`src/rtl/branch_predictor_bht_pkg.sv`:
```
// Shared widths and counter helpers for the branch history predictor.
package branch_predictor_bht_pkg;

    localparam int unsigned PC_W   = 32;
    localparam int unsigned PERF_W = 32;
    localparam logic [PERF_W-1:0] PERF_MAX = {PERF_W{1'b1}};

    // Reset value of a cnt_w-bit counter: weakly not-taken.
    function automatic int unsigned ctr_init(input int unsigned cnt_w);
        return (32'd1 << (cnt_w - 32'd1)) - 32'd1;
    endfunction

    // One saturating step of a cnt_w-bit counter towards the resolved outcome.
    function automatic int unsigned ctr_step(input int unsigned cnt,
                                             input int unsigned cnt_w,
                                             input logic        up);
        int unsigned top;
        top = (32'd1 << cnt_w) - 32'd1;
        if (up) begin
            return (cnt == top) ? cnt : cnt + 32'd1;
        end
        return (cnt == 32'd0) ? cnt : cnt - 32'd1;
    endfunction

    // Performance counter increment that sticks at all-ones.
    function automatic logic [PERF_W-1:0] perf_inc(input logic [PERF_W-1:0] v);
        return (v == PERF_MAX) ? v : v + PERF_W'(1);
    endfunction

endpackage

```
`src/rtl/branch_predictor_bht_btb.sv`:
```
// Tagged branch target buffer: one combinational read port, one write port.
module branch_predictor_bht_btb
    import branch_predictor_bht_pkg::*;
#(
    parameter int unsigned IDX_W = 5,
    parameter int unsigned TAG_W = 8
) (
    input  logic             clk,
    input  logic             rstn,
    input  logic [IDX_W-1:0] rd_idx,
    input  logic [TAG_W-1:0] rd_tag,
    output logic             hit,
    output logic [PC_W-1:0]  target,
    input  logic             we,
    input  logic [IDX_W-1:0] wr_idx,
    input  logic [TAG_W-1:0] wr_tag,
    input  logic [PC_W-1:0]  wr_target
);

    localparam int unsigned ENTRIES = 32'd1 << IDX_W;

    logic [ENTRIES-1:0] valid_q;
    logic [TAG_W-1:0]   tag_q [ENTRIES];
    logic [PC_W-1:0]    tgt_q [ENTRIES];

    // Valid bits are the only reset state; entries are never invalidated.
    always_ff @(posedge clk or negedge rstn) begin
        if (!rstn) begin
            valid_q <= '0;
        end else if (we) begin
            valid_q[wr_idx] <= 1'b1;
        end
    end

    // Tag and target payload, qualified by valid so no reset needed.
    always_ff @(posedge clk) begin
        if (we) begin
            tag_q[wr_idx] <= wr_tag;
            tgt_q[wr_idx] <= wr_target;
        end
    end

    assign hit    = valid_q[rd_idx] && (tag_q[rd_idx] == rd_tag);
    assign target = hit ? tgt_q[rd_idx] : '0;

endmodule

```
`src/rtl/branch_predictor_bht.sv`:
```
// Saturating-counter branch predictor with optional gshare history and tagged BTB.
module branch_predictor_bht
    import branch_predictor_bht_pkg::*;
#(
    parameter int unsigned IDX_W  = 5,
    parameter int unsigned CNT_W  = 2,
    parameter int unsigned GHR_W  = 0,
    parameter int unsigned BTB_EN = 1,
    parameter int unsigned TAG_W  = 8,
    localparam int unsigned GW    = (GHR_W > 0) ? GHR_W : 1
) (
    input  logic              clk,
    input  logic              rstn,
    input  logic [31:0]       lookup_pc,
    output logic              pred_taken,
    output logic              pred_hit,
    output logic [31:0]       pred_target,
    output logic [GW-1:0]     pred_ghr,
    input  logic              upd_we,
    input  logic [31:0]       upd_pc,
    input  logic              upd_taken,
    input  logic [31:0]       upd_target,
    input  logic [GW-1:0]     upd_ghr,
    input  logic              upd_mispred,
    output logic [31:0]       perf_branch,
    output logic [31:0]       perf_mispred
);

    localparam int unsigned ENTRIES = 32'd1 << IDX_W;
    localparam int unsigned TAG_LO  = IDX_W + 2;
    localparam logic [CNT_W-1:0] CNT_INIT = CNT_W'(ctr_init(CNT_W));

    if (GHR_W > IDX_W) begin : g_bad_ghr
        $error("GHR_W (%0d) must not exceed IDX_W (%0d)", GHR_W, IDX_W);
    end
    if (TAG_LO + TAG_W > PC_W) begin : g_bad_tag
        $error("IDX_W + TAG_W + 2 (%0d) exceeds the pc width", TAG_LO + TAG_W);
    end

    logic [IDX_W-1:0]  lk_hist;
    logic [IDX_W-1:0]  up_hist;
    logic [IDX_W-1:0]  lk_idx;
    logic [IDX_W-1:0]  up_idx;
    logic [CNT_W-1:0]  cnt_q [ENTRIES];
    logic [PERF_W-1:0] branch_q;
    logic [PERF_W-1:0] mispred_q;

    if (GHR_W > 0) begin : g_gshare
        logic [GHR_W-1:0] ghr_q;

        // Non-speculative history: shifts only when EX resolves a branch.
        always_ff @(posedge clk or negedge rstn) begin
            if (!rstn) begin
                ghr_q <= '0;
            end else if (upd_we) begin
                ghr_q <= GHR_W'({ghr_q, upd_taken});
            end
        end

        assign lk_hist  = IDX_W'(ghr_q);
        assign up_hist  = IDX_W'(upd_ghr);
        assign pred_ghr = ghr_q;
    end else begin : g_bimodal
        assign lk_hist  = '0;
        assign up_hist  = '0;
        assign pred_ghr = '0;
    end

    // Update uses the history carried with the branch, never the live GHR.
    assign lk_idx     = lookup_pc[IDX_W+1:2] ^ lk_hist;
    assign up_idx     = upd_pc[IDX_W+1:2] ^ up_hist;
    assign pred_taken = cnt_q[lk_idx][CNT_W-1];

    // Direction counter table.
    always_ff @(posedge clk or negedge rstn) begin
        if (!rstn) begin
            for (int unsigned i = 0; i < ENTRIES; i++) begin
                cnt_q[i] <= CNT_INIT;
            end
        end else if (upd_we) begin
            cnt_q[up_idx] <= CNT_W'(ctr_step(32'(cnt_q[up_idx]), CNT_W, upd_taken));
        end
    end

    if (BTB_EN != 0) begin : g_btb
        branch_predictor_bht_btb #(
            .IDX_W (IDX_W),
            .TAG_W (TAG_W)
        ) u_btb (
            .clk       (clk),
            .rstn      (rstn),
            .rd_idx    (lookup_pc[IDX_W+1:2]),
            .rd_tag    (lookup_pc[TAG_LO+TAG_W-1:TAG_LO]),
            .hit       (pred_hit),
            .target    (pred_target),
            .we        (upd_we && upd_taken),
            .wr_idx    (upd_pc[IDX_W+1:2]),
            .wr_tag    (upd_pc[TAG_LO+TAG_W-1:TAG_LO]),
            .wr_target (upd_target)
        );
    end else begin : g_no_btb
        assign pred_hit    = 1'b0;
        assign pred_target = '0;
    end

    // Saturating resolved-branch and mispredict counters.
    always_ff @(posedge clk or negedge rstn) begin
        if (!rstn) begin
            branch_q  <= '0;
            mispred_q <= '0;
        end else if (upd_we) begin
            branch_q <= perf_inc(branch_q);
            if (upd_mispred) begin
                mispred_q <= perf_inc(mispred_q);
            end
        end
    end

    assign perf_branch  = branch_q;
    assign perf_mispred = mispred_q;

    // Pc bits outside the index/tag fields are intentionally ignored.
    logic unused_ok;
    assign unused_ok = ^{lookup_pc, upd_pc, upd_ghr, upd_target};

endmodule
```
`config.mk`:
```
export PLATFORM = asap7
export DESIGN_NAME = branch_predictor_bht
export DESIGN_NICKNAME = d
export VERILOG_FILES = /design/src/rtl/branch_predictor_bht_pkg.sv /design/src/rtl/branch_predictor_bht_btb.sv /design/src/rtl/branch_predictor_bht.sv
export SDC_FILE = /design/constraint.sdc
export NUM_CORES = 1
export LEC_CHECK = 0
export ABC_AREA = 1
export BUFFER_PORTS_ARGS = -buffer_cell BUFx2_ASAP7_75t_R
export CORE_ASPECT_RATIO = 0.75
export CORE_UTILIZATION = 55
export CORNER = BC
export DETAILED_ROUTE_END_ITERATION = 16
export GPL_TIMING_DRIVEN = 0
export PLACE_DENSITY = 0.81
export SLEW_MARGIN = 20
export SYNTH_ARGS = -nofsm -noshare
export SYNTH_HDL_FRONTEND = slang
export SYNTH_SLANG_ARGS = --single-unit
```
`constraint.sdc`:
```
# times in ps, capacitances in fF
create_clock -name clk -period 958 [get_ports clk]
set_input_delay 191.6 -clock clk [delete_from_list [all_inputs] [get_ports clk]]
set_output_delay 191.6 -clock clk [all_outputs]
set_load 1 [all_outputs]
```
Word-level counts from Yosys, hierarchy flattened

Memories as Yosys holds them, arrays and structs flattened.
Cells that the tools add are included.

Magnitude comparators: 6
Add/sub/neg operators: 4
Bitwise gates (word level): 5
Equality and inequality tests: 4
Muxes and demuxes: 23
Reductions and logical operators: 7

Operators by type and width:

| operator              | number |
|---|---|
| $add 32x1->32 const B | 2 |
| $bwmux 64             | 1 |
| $eq 32x32->1 const B  | 2 |
| $mux 32               | 1 |
| $or 32x32->32         | 1 |
| $bmux 2 s5            | 2 |
| $mux 2                | 10 |
| $ge 6x6->1 const B    | 2 |
| $lt 5x6->1 const B    | 2 |
| $not 5->6             | 2 |
| $demux 2 s5           | 1 |
| $eq 8x8->1            | 1 |
| $lt 6x1->1 const B    | 1 |
| $mux 1                | 6 |
| $bmux 1 s5            | 1 |
| $demux 1 s5           | 1 |
| $ge 5x1->1 const B    | 1 |
| $logic_and 1x1->1     | 4 |
| $reduce_and 3->1      | 1 |
| $add 2x1->2 const B   | 1 |
| $eq 2x2->1 const B    | 1 |
| $logic_not 2->1       | 1 |
| $not 1->1             | 2 |
| $reduce_and 2->1      | 1 |
| $sub 2x1->2 const B   | 1 |

Flip-flop bits (word level): 160
Output and inout bits: 99
RAM bits: 1280
Input bits: 102
Memories: 2

Memory list:

| memory            | words | bits a word | read ports | clocked after memory_dff | wr ports | line                           | source |
|---|---|---|---|---|---|---|---|
| g_btb.u_btb.tgt_q | 32    | 32          | 1          | 0                        | 1        | branch_predictor_bht_btb.sv:24 | `logic [PC_W-1:0] tgt_q [ENTRIES];` |
| g_btb.u_btb.tag_q | 32    | 8           | 1          | 0                        | 1        | branch_predictor_bht_btb.sv:23 | `logic [TAG_W-1:0] tag_q [ENTRIES];` |

Depth between registers and ports, before layout

Depth after elaboration: 10
Gate-level depth with buffers: 16

By module

A second synthesis with hierarchy kept.

Cell total of the unflattened synthesis: 8533
Area, all modules: 1050.810 um^2

By module, submodules not included:

| module                   | area each (um^2) | instances | cells each |
|---|---|---|---|
| branch_predictor_bht_btb | 923.847          | 1         | 7545 |
| branch_predictor_bht     | 126.963          | 1         | 988 |

Least setup slack after synthesis

OpenSTA, ideal clock, no wires.

Kind: input port to output port
Start: in lookup_pc[2]
End: out pred_target[10]
Arrival time: 400.8 ps
Slack: 365.6 ps
Stages: 15
Cells stage by stage: BUFx6f INVx4 BUFx6f BUFx3 AOI21x1 OAI21x1 AOI21x1 OAI21x1 AOI21x1 INVx1 NAND3x1 NAND2x1 NAND3x2 BUFx12f NOR3x2

Cells in the longest elaborated chain, start to end: 4

RTL lines:

| element                                    | line                           | source |
|---|---|---|
| from (decl)                                | branch_predictor_bht.sv:14     | `input logic [31:0] lookup_pc,` |
| $mem_v2 32x8 or $bmux 1 s5 (tied branches) | -                              |  |
| $eq 8x8->1 or $mux 1 (tied branches)       | branch_predictor_bht_btb.sv:43 | `assign hit = valid_q[rd_idx] && (tag_q[rd_idx] == rd_tag);` |
| $logic_and 1x1->1                          | branch_predictor_bht_btb.sv:43 |  |
| $mux 32 *                                  | branch_predictor_bht_btb.sv:44 | `assign target = hit ? tgt_q[rd_idx] : '0;` |
| to (decl)                                  | branch_predictor_bht.sv:17     | `output logic [31:0] pred_target,` |

Every way passes the cells marked *; elsewhere a longest branch is shown, timed or not. The select of a mux whose other input is x is not followed.

Final worst setup path

Start: in lookup_pc[3]
End: out pred_target[3]

Same word-level chain as after synthesis.

==> results.json <==
{
  "vias_in_the_first_global_route": 65800,
  "routed-via-count": 79100,
  "antenna_violating_nets_post_route": 0,
  "boundaryPins": 201,
  "min_delay_worst_endpoint": "g_btb.u_btb.valid_q[26]$_DFFE_PN0P_",
  "yosysWarnings": 1,
  "ys_top_cells_by_area": "DFFHQNx1_ASAP7_75t_R 37%, AO21x1_ASAP7_75t_R 14%, NOR2x1_ASAP7_75t_R 11%",
  "grt_first_pass_wirelength_um": 45600,
  "maximum_number_of_pins_on_one_net_before_global_route_repair": 70,
  "dp_hpwl_um": 25000,
  "routed_wirelength_um": 33800,
  "dpl.cell_count": 8489,
  "cp_common_cell": "BUFx2_ASAP7_75t_R",
  "reg2regPathDepth": 11,
  "detail_route.iter0.violations": 2228,
  "r2r_end": "perf_branch[19]$_DFFE_PN0P_",
  "worst_hold_startpoint": "g_btb.u_btb.valid_q[26]$_DFFE_PN0P_",
  "port-buffer-count": 130,
  "worst_r2r_startpoint": "perf_branch[1]$_DFFE_PN0P_",
  "leakagePower_nw": 624,
  "tightest_pin_transition_ps": 150,
  "final_standard_cell_area_without_fillers_mm2": 0.00108,
  "min_path_type": "reg -> reg",
  "final-setup-viol-count": 0,
  "grt_overflow_total": 0,
  "min_period_ps": 713,
  "cts_root_buffer": "BUFx16f_ASAP7_75t_R",
  "p_per_area_mw_per_mm2": 6130,
  "ctsResizeCount": 0,
  "crit_path_cell_trace": "BUFx2 -> INVx2 -> BUFx2 -> BUFx3 -> BUFx2 -> BUFx2 -> AO21x1 -> AO21x1 -> AOI21x1 -> AO21x1 -> AO21x1 -> AOI21x1 -> NOR3x2 -> BUFx2",
  "core_area_mm2": 0.00183,
  "floorplan.die_area_mm2": 0.00202,
  "die_height_um": 39.2,
  "endpoint_kind": "output pin",
  "routed-wl-m4_um": 8180,
  "ctsLongestPathBuffers": 3,
  "clock.fmax_mhz": 1400,
  "postSynthCellCount": 7855,
  "yosys.area.top_type_share_pct": 36.7,
  "drt-vias-per-instance": 9.18,
  "syn-cell-area_mm2": 0.00102,
  "share_of_the_core_filled_with_cells_in_the_final_layout_pct": 59.0,
  "slowest_delay_ps": 44,
  "cts-htree-levels": 3,
  "detail_route.first_pass.iterations": 8,
  "post-cts-setup-buffer-count": 0,
  "timing.hold.ws_ps": 36.9,
  "drc": 0,
  "setup.reg_to_reg.worst_slack_ps": 663,
  "most-common-layout-cells": "1674 x AO21x1_ASAP7_75t_R, 1286 x NOR2x1_ASAP7_75t_R, 1280 x DFFHQNx1_ASAP7_75t_R",
  "floorplan.initialDensity_pct": 55.4,
  "hold_depth": 1,
  "dpl_cell_area_mm2": 0.00104,
  "max_cap_violations": 0,
  "ir_drop_v": 0.00283,
  "report.final.hold_viol_count": 0,
  "stdcell_count": 8610,
  "fin_tns_setup_ps": 0,
  "finClkSkew_ps": 9.13,
  "synth_flop_cell": "DFFHQNx1_ASAP7_75t_R",
  "antenna_cells": 0,
  "cp_data_required_time_ps": 766,
  "grtUsageTotal_pct": 19.3,
  "layout_commonest_cell": "AO21x1_ASAP7_75t_R",
  "cts.sinks": 1440,
  "run_status": "finished, final reports clean",
  "drt_m2_wl_um": 9950,
  "rsz0062_at_grt": "false",
  "critPathSlowestCell": "BUFx2_ASAP7_75t_R",
  "timing.critical_path.fanout_max": 10,
  "async_reset_ff_share_pct": 11.1,
  "critPathArrivalTime_ps": 521,
  "synth_largest_area_cell": "DFFHQNx1_ASAP7_75t_R",
  "maxSlewViolCount": 0,
  "postSynthRegisterBits": 1440,
  "clk_pin_slew_ps": 19,
  "syn-mean-instance-area_um2": 0.129,
  "weighted_congestion_reported_at_the_end_of_routability_driven_placement": 0.695,
  "area.growth.synth_to_final_pct": 6.57,
  "route.detailed.wl_per_inst_um": 3.93,
  "timing.max_slew.rel_slack_pct": 53.2,
  "hold_buffer_count_at_cts": 0,
  "worstSetupPathType": "in -> out",
  "std_cell_rows": 137,
  "post_route_cells_drive_above_1_share_pct": 19.0,
  "n_fill_cell": 8990,
  "cts_made_buffers": 71,
  "period_share_pct": 74.4,
  "yosysSeqAreaShare_pct": 42.7,
  "detailroute.wirelength.m3_um": 14200,
  "cts_tree": "done",
  "fp.dieW_um": 51.6,
  "critical_path.startpoint_type": "primary input",
  "clk_latency_ps": 84,
  "fin_nets": 8321,
  "yosysUniqueCellTypes": 38
}
## Yosys cell counts (8+ instances only)
cell type,count
INVx1_ASAP7_75t_R,425
AND3x1_ASAP7_75t_R,129
AO221x1_ASAP7_75t_R,171
AND4x1_ASAP7_75t_R,10
NAND2x1_ASAP7_75t_R,742
DFFHQNx1_ASAP7_75t_R,1280
AOI211x1_ASAP7_75t_R,14
XOR2x2_ASAP7_75t_R,46
BUFx6f_ASAP7_75t_R,12
DFFASRHQNx1_ASAP7_75t_R,160
AO22x1_ASAP7_75t_R,30
NOR3x1_ASAP7_75t_R,8
NOR3x2_ASAP7_75t_R,29
AOI21x1_ASAP7_75t_R,433
AO21x1_ASAP7_75t_R,1674
NOR2x1_ASAP7_75t_R,1286
OAI21x1_ASAP7_75t_R,152
OR2x2_ASAP7_75t_R,11
AND2x2_ASAP7_75t_R,77
BUFx3_ASAP7_75t_R,47
BUFx2_ASAP7_75t_R,651
OA21x2_ASAP7_75t_R,417
## flip-flops by register name, indices dropped and copies added (netlist names)
signal and flops:
cnt_q 64, perf_mispred 32, g_btb.u_btb.valid_q 32, g_btb.u_btb.tgt_q 1024, perf_branch 32, g_btb.u_btb.tag_q 256
## kinds of logic after synthesis
family | synth area share [%]
AO/OA/AOI/OAI | 28.4
XOR/XNOR | 0.726
buffers and inverters | 7.43
flip-flops | 42.7
other | 0.00861
AND/OR/NAND/NOR | 20.7
## metrics by stage
stage	power (mW)	worst slack, ps
floorplan	4.43	366
global placement	4.63	261
detailed placement	4.65	262
CTS	6.59	260
global route	6.73	246
finish	6.64	245
## metal layers
metal | vias to the layer above | global-route usage [%] | part of all wire [%]
M7 | - | 0.0686 | 0.035
M6 | 4 | 0.587 | 0.77
M5 | 158 | 4.11 | 3.7
M4 | 1100 | 14.6 | 24
M3 | 9190 | 34.5 | 42
M2 | 42100 | 42.4 | 29
M1 | 26500 | - | -
## power breakdown
| group | switching [mW] | internal [mW] | leakage (nW) | total (mW) |
|---|---|---|---|---|
| clock | 0.836 | 1.19 | 39.8 | 2.02 |
| combinational | 0.713 | 0.729 | 383 | 1.44 |
| sequential | 0.313 | 2.87 | 201 | 3.18 |
## area by class of cell
cell class / instances / area [um2] / share of cell area, %
Buffer: 729 / 56.5 / 5.22
Clock buffer: 103 / 37.7 / 3.48
Clock inverter: 18 / 1.88 / 0.174
Inverter: 430 / 18.9 / 1.75
Multi-Input combinational cell: 5254 / 507 / 46.8
Sequential cell: 1440 / 434 / 40.1
Tap cell: 343 / 10.0 / 0.924
Tie cell: 161 / 7.04 / 0.650
Timing Repair Buffer: 132 / 10.2 / 0.939
## worst max-delay path: cells and delay by family
kind | cells | cell delay [ps]
compound gates | 6 | 97
buf+inv | 7 | 196
simple gates | 1 | 18
## worst max-delay path by stage
stage | startpoint | end | slack (ps) | cells past startpoint
global route | lookup_pc[3] | pred_target[6] | 246 | 14
finish | lookup_pc[3] | pred_target[3] | 245 | 14
global placement | lookup_pc[3] | pred_target[3] | 261 | 14
detailed placement | lookup_pc[3] | pred_target[3] | 262 | 14
CTS | lookup_pc[3] | pred_target[3] | 260 | 14
floorplan | lookup_pc[2] | pred_target[10] | 366 | 15
Note: power is estimated with default switching activity, not from simulation.
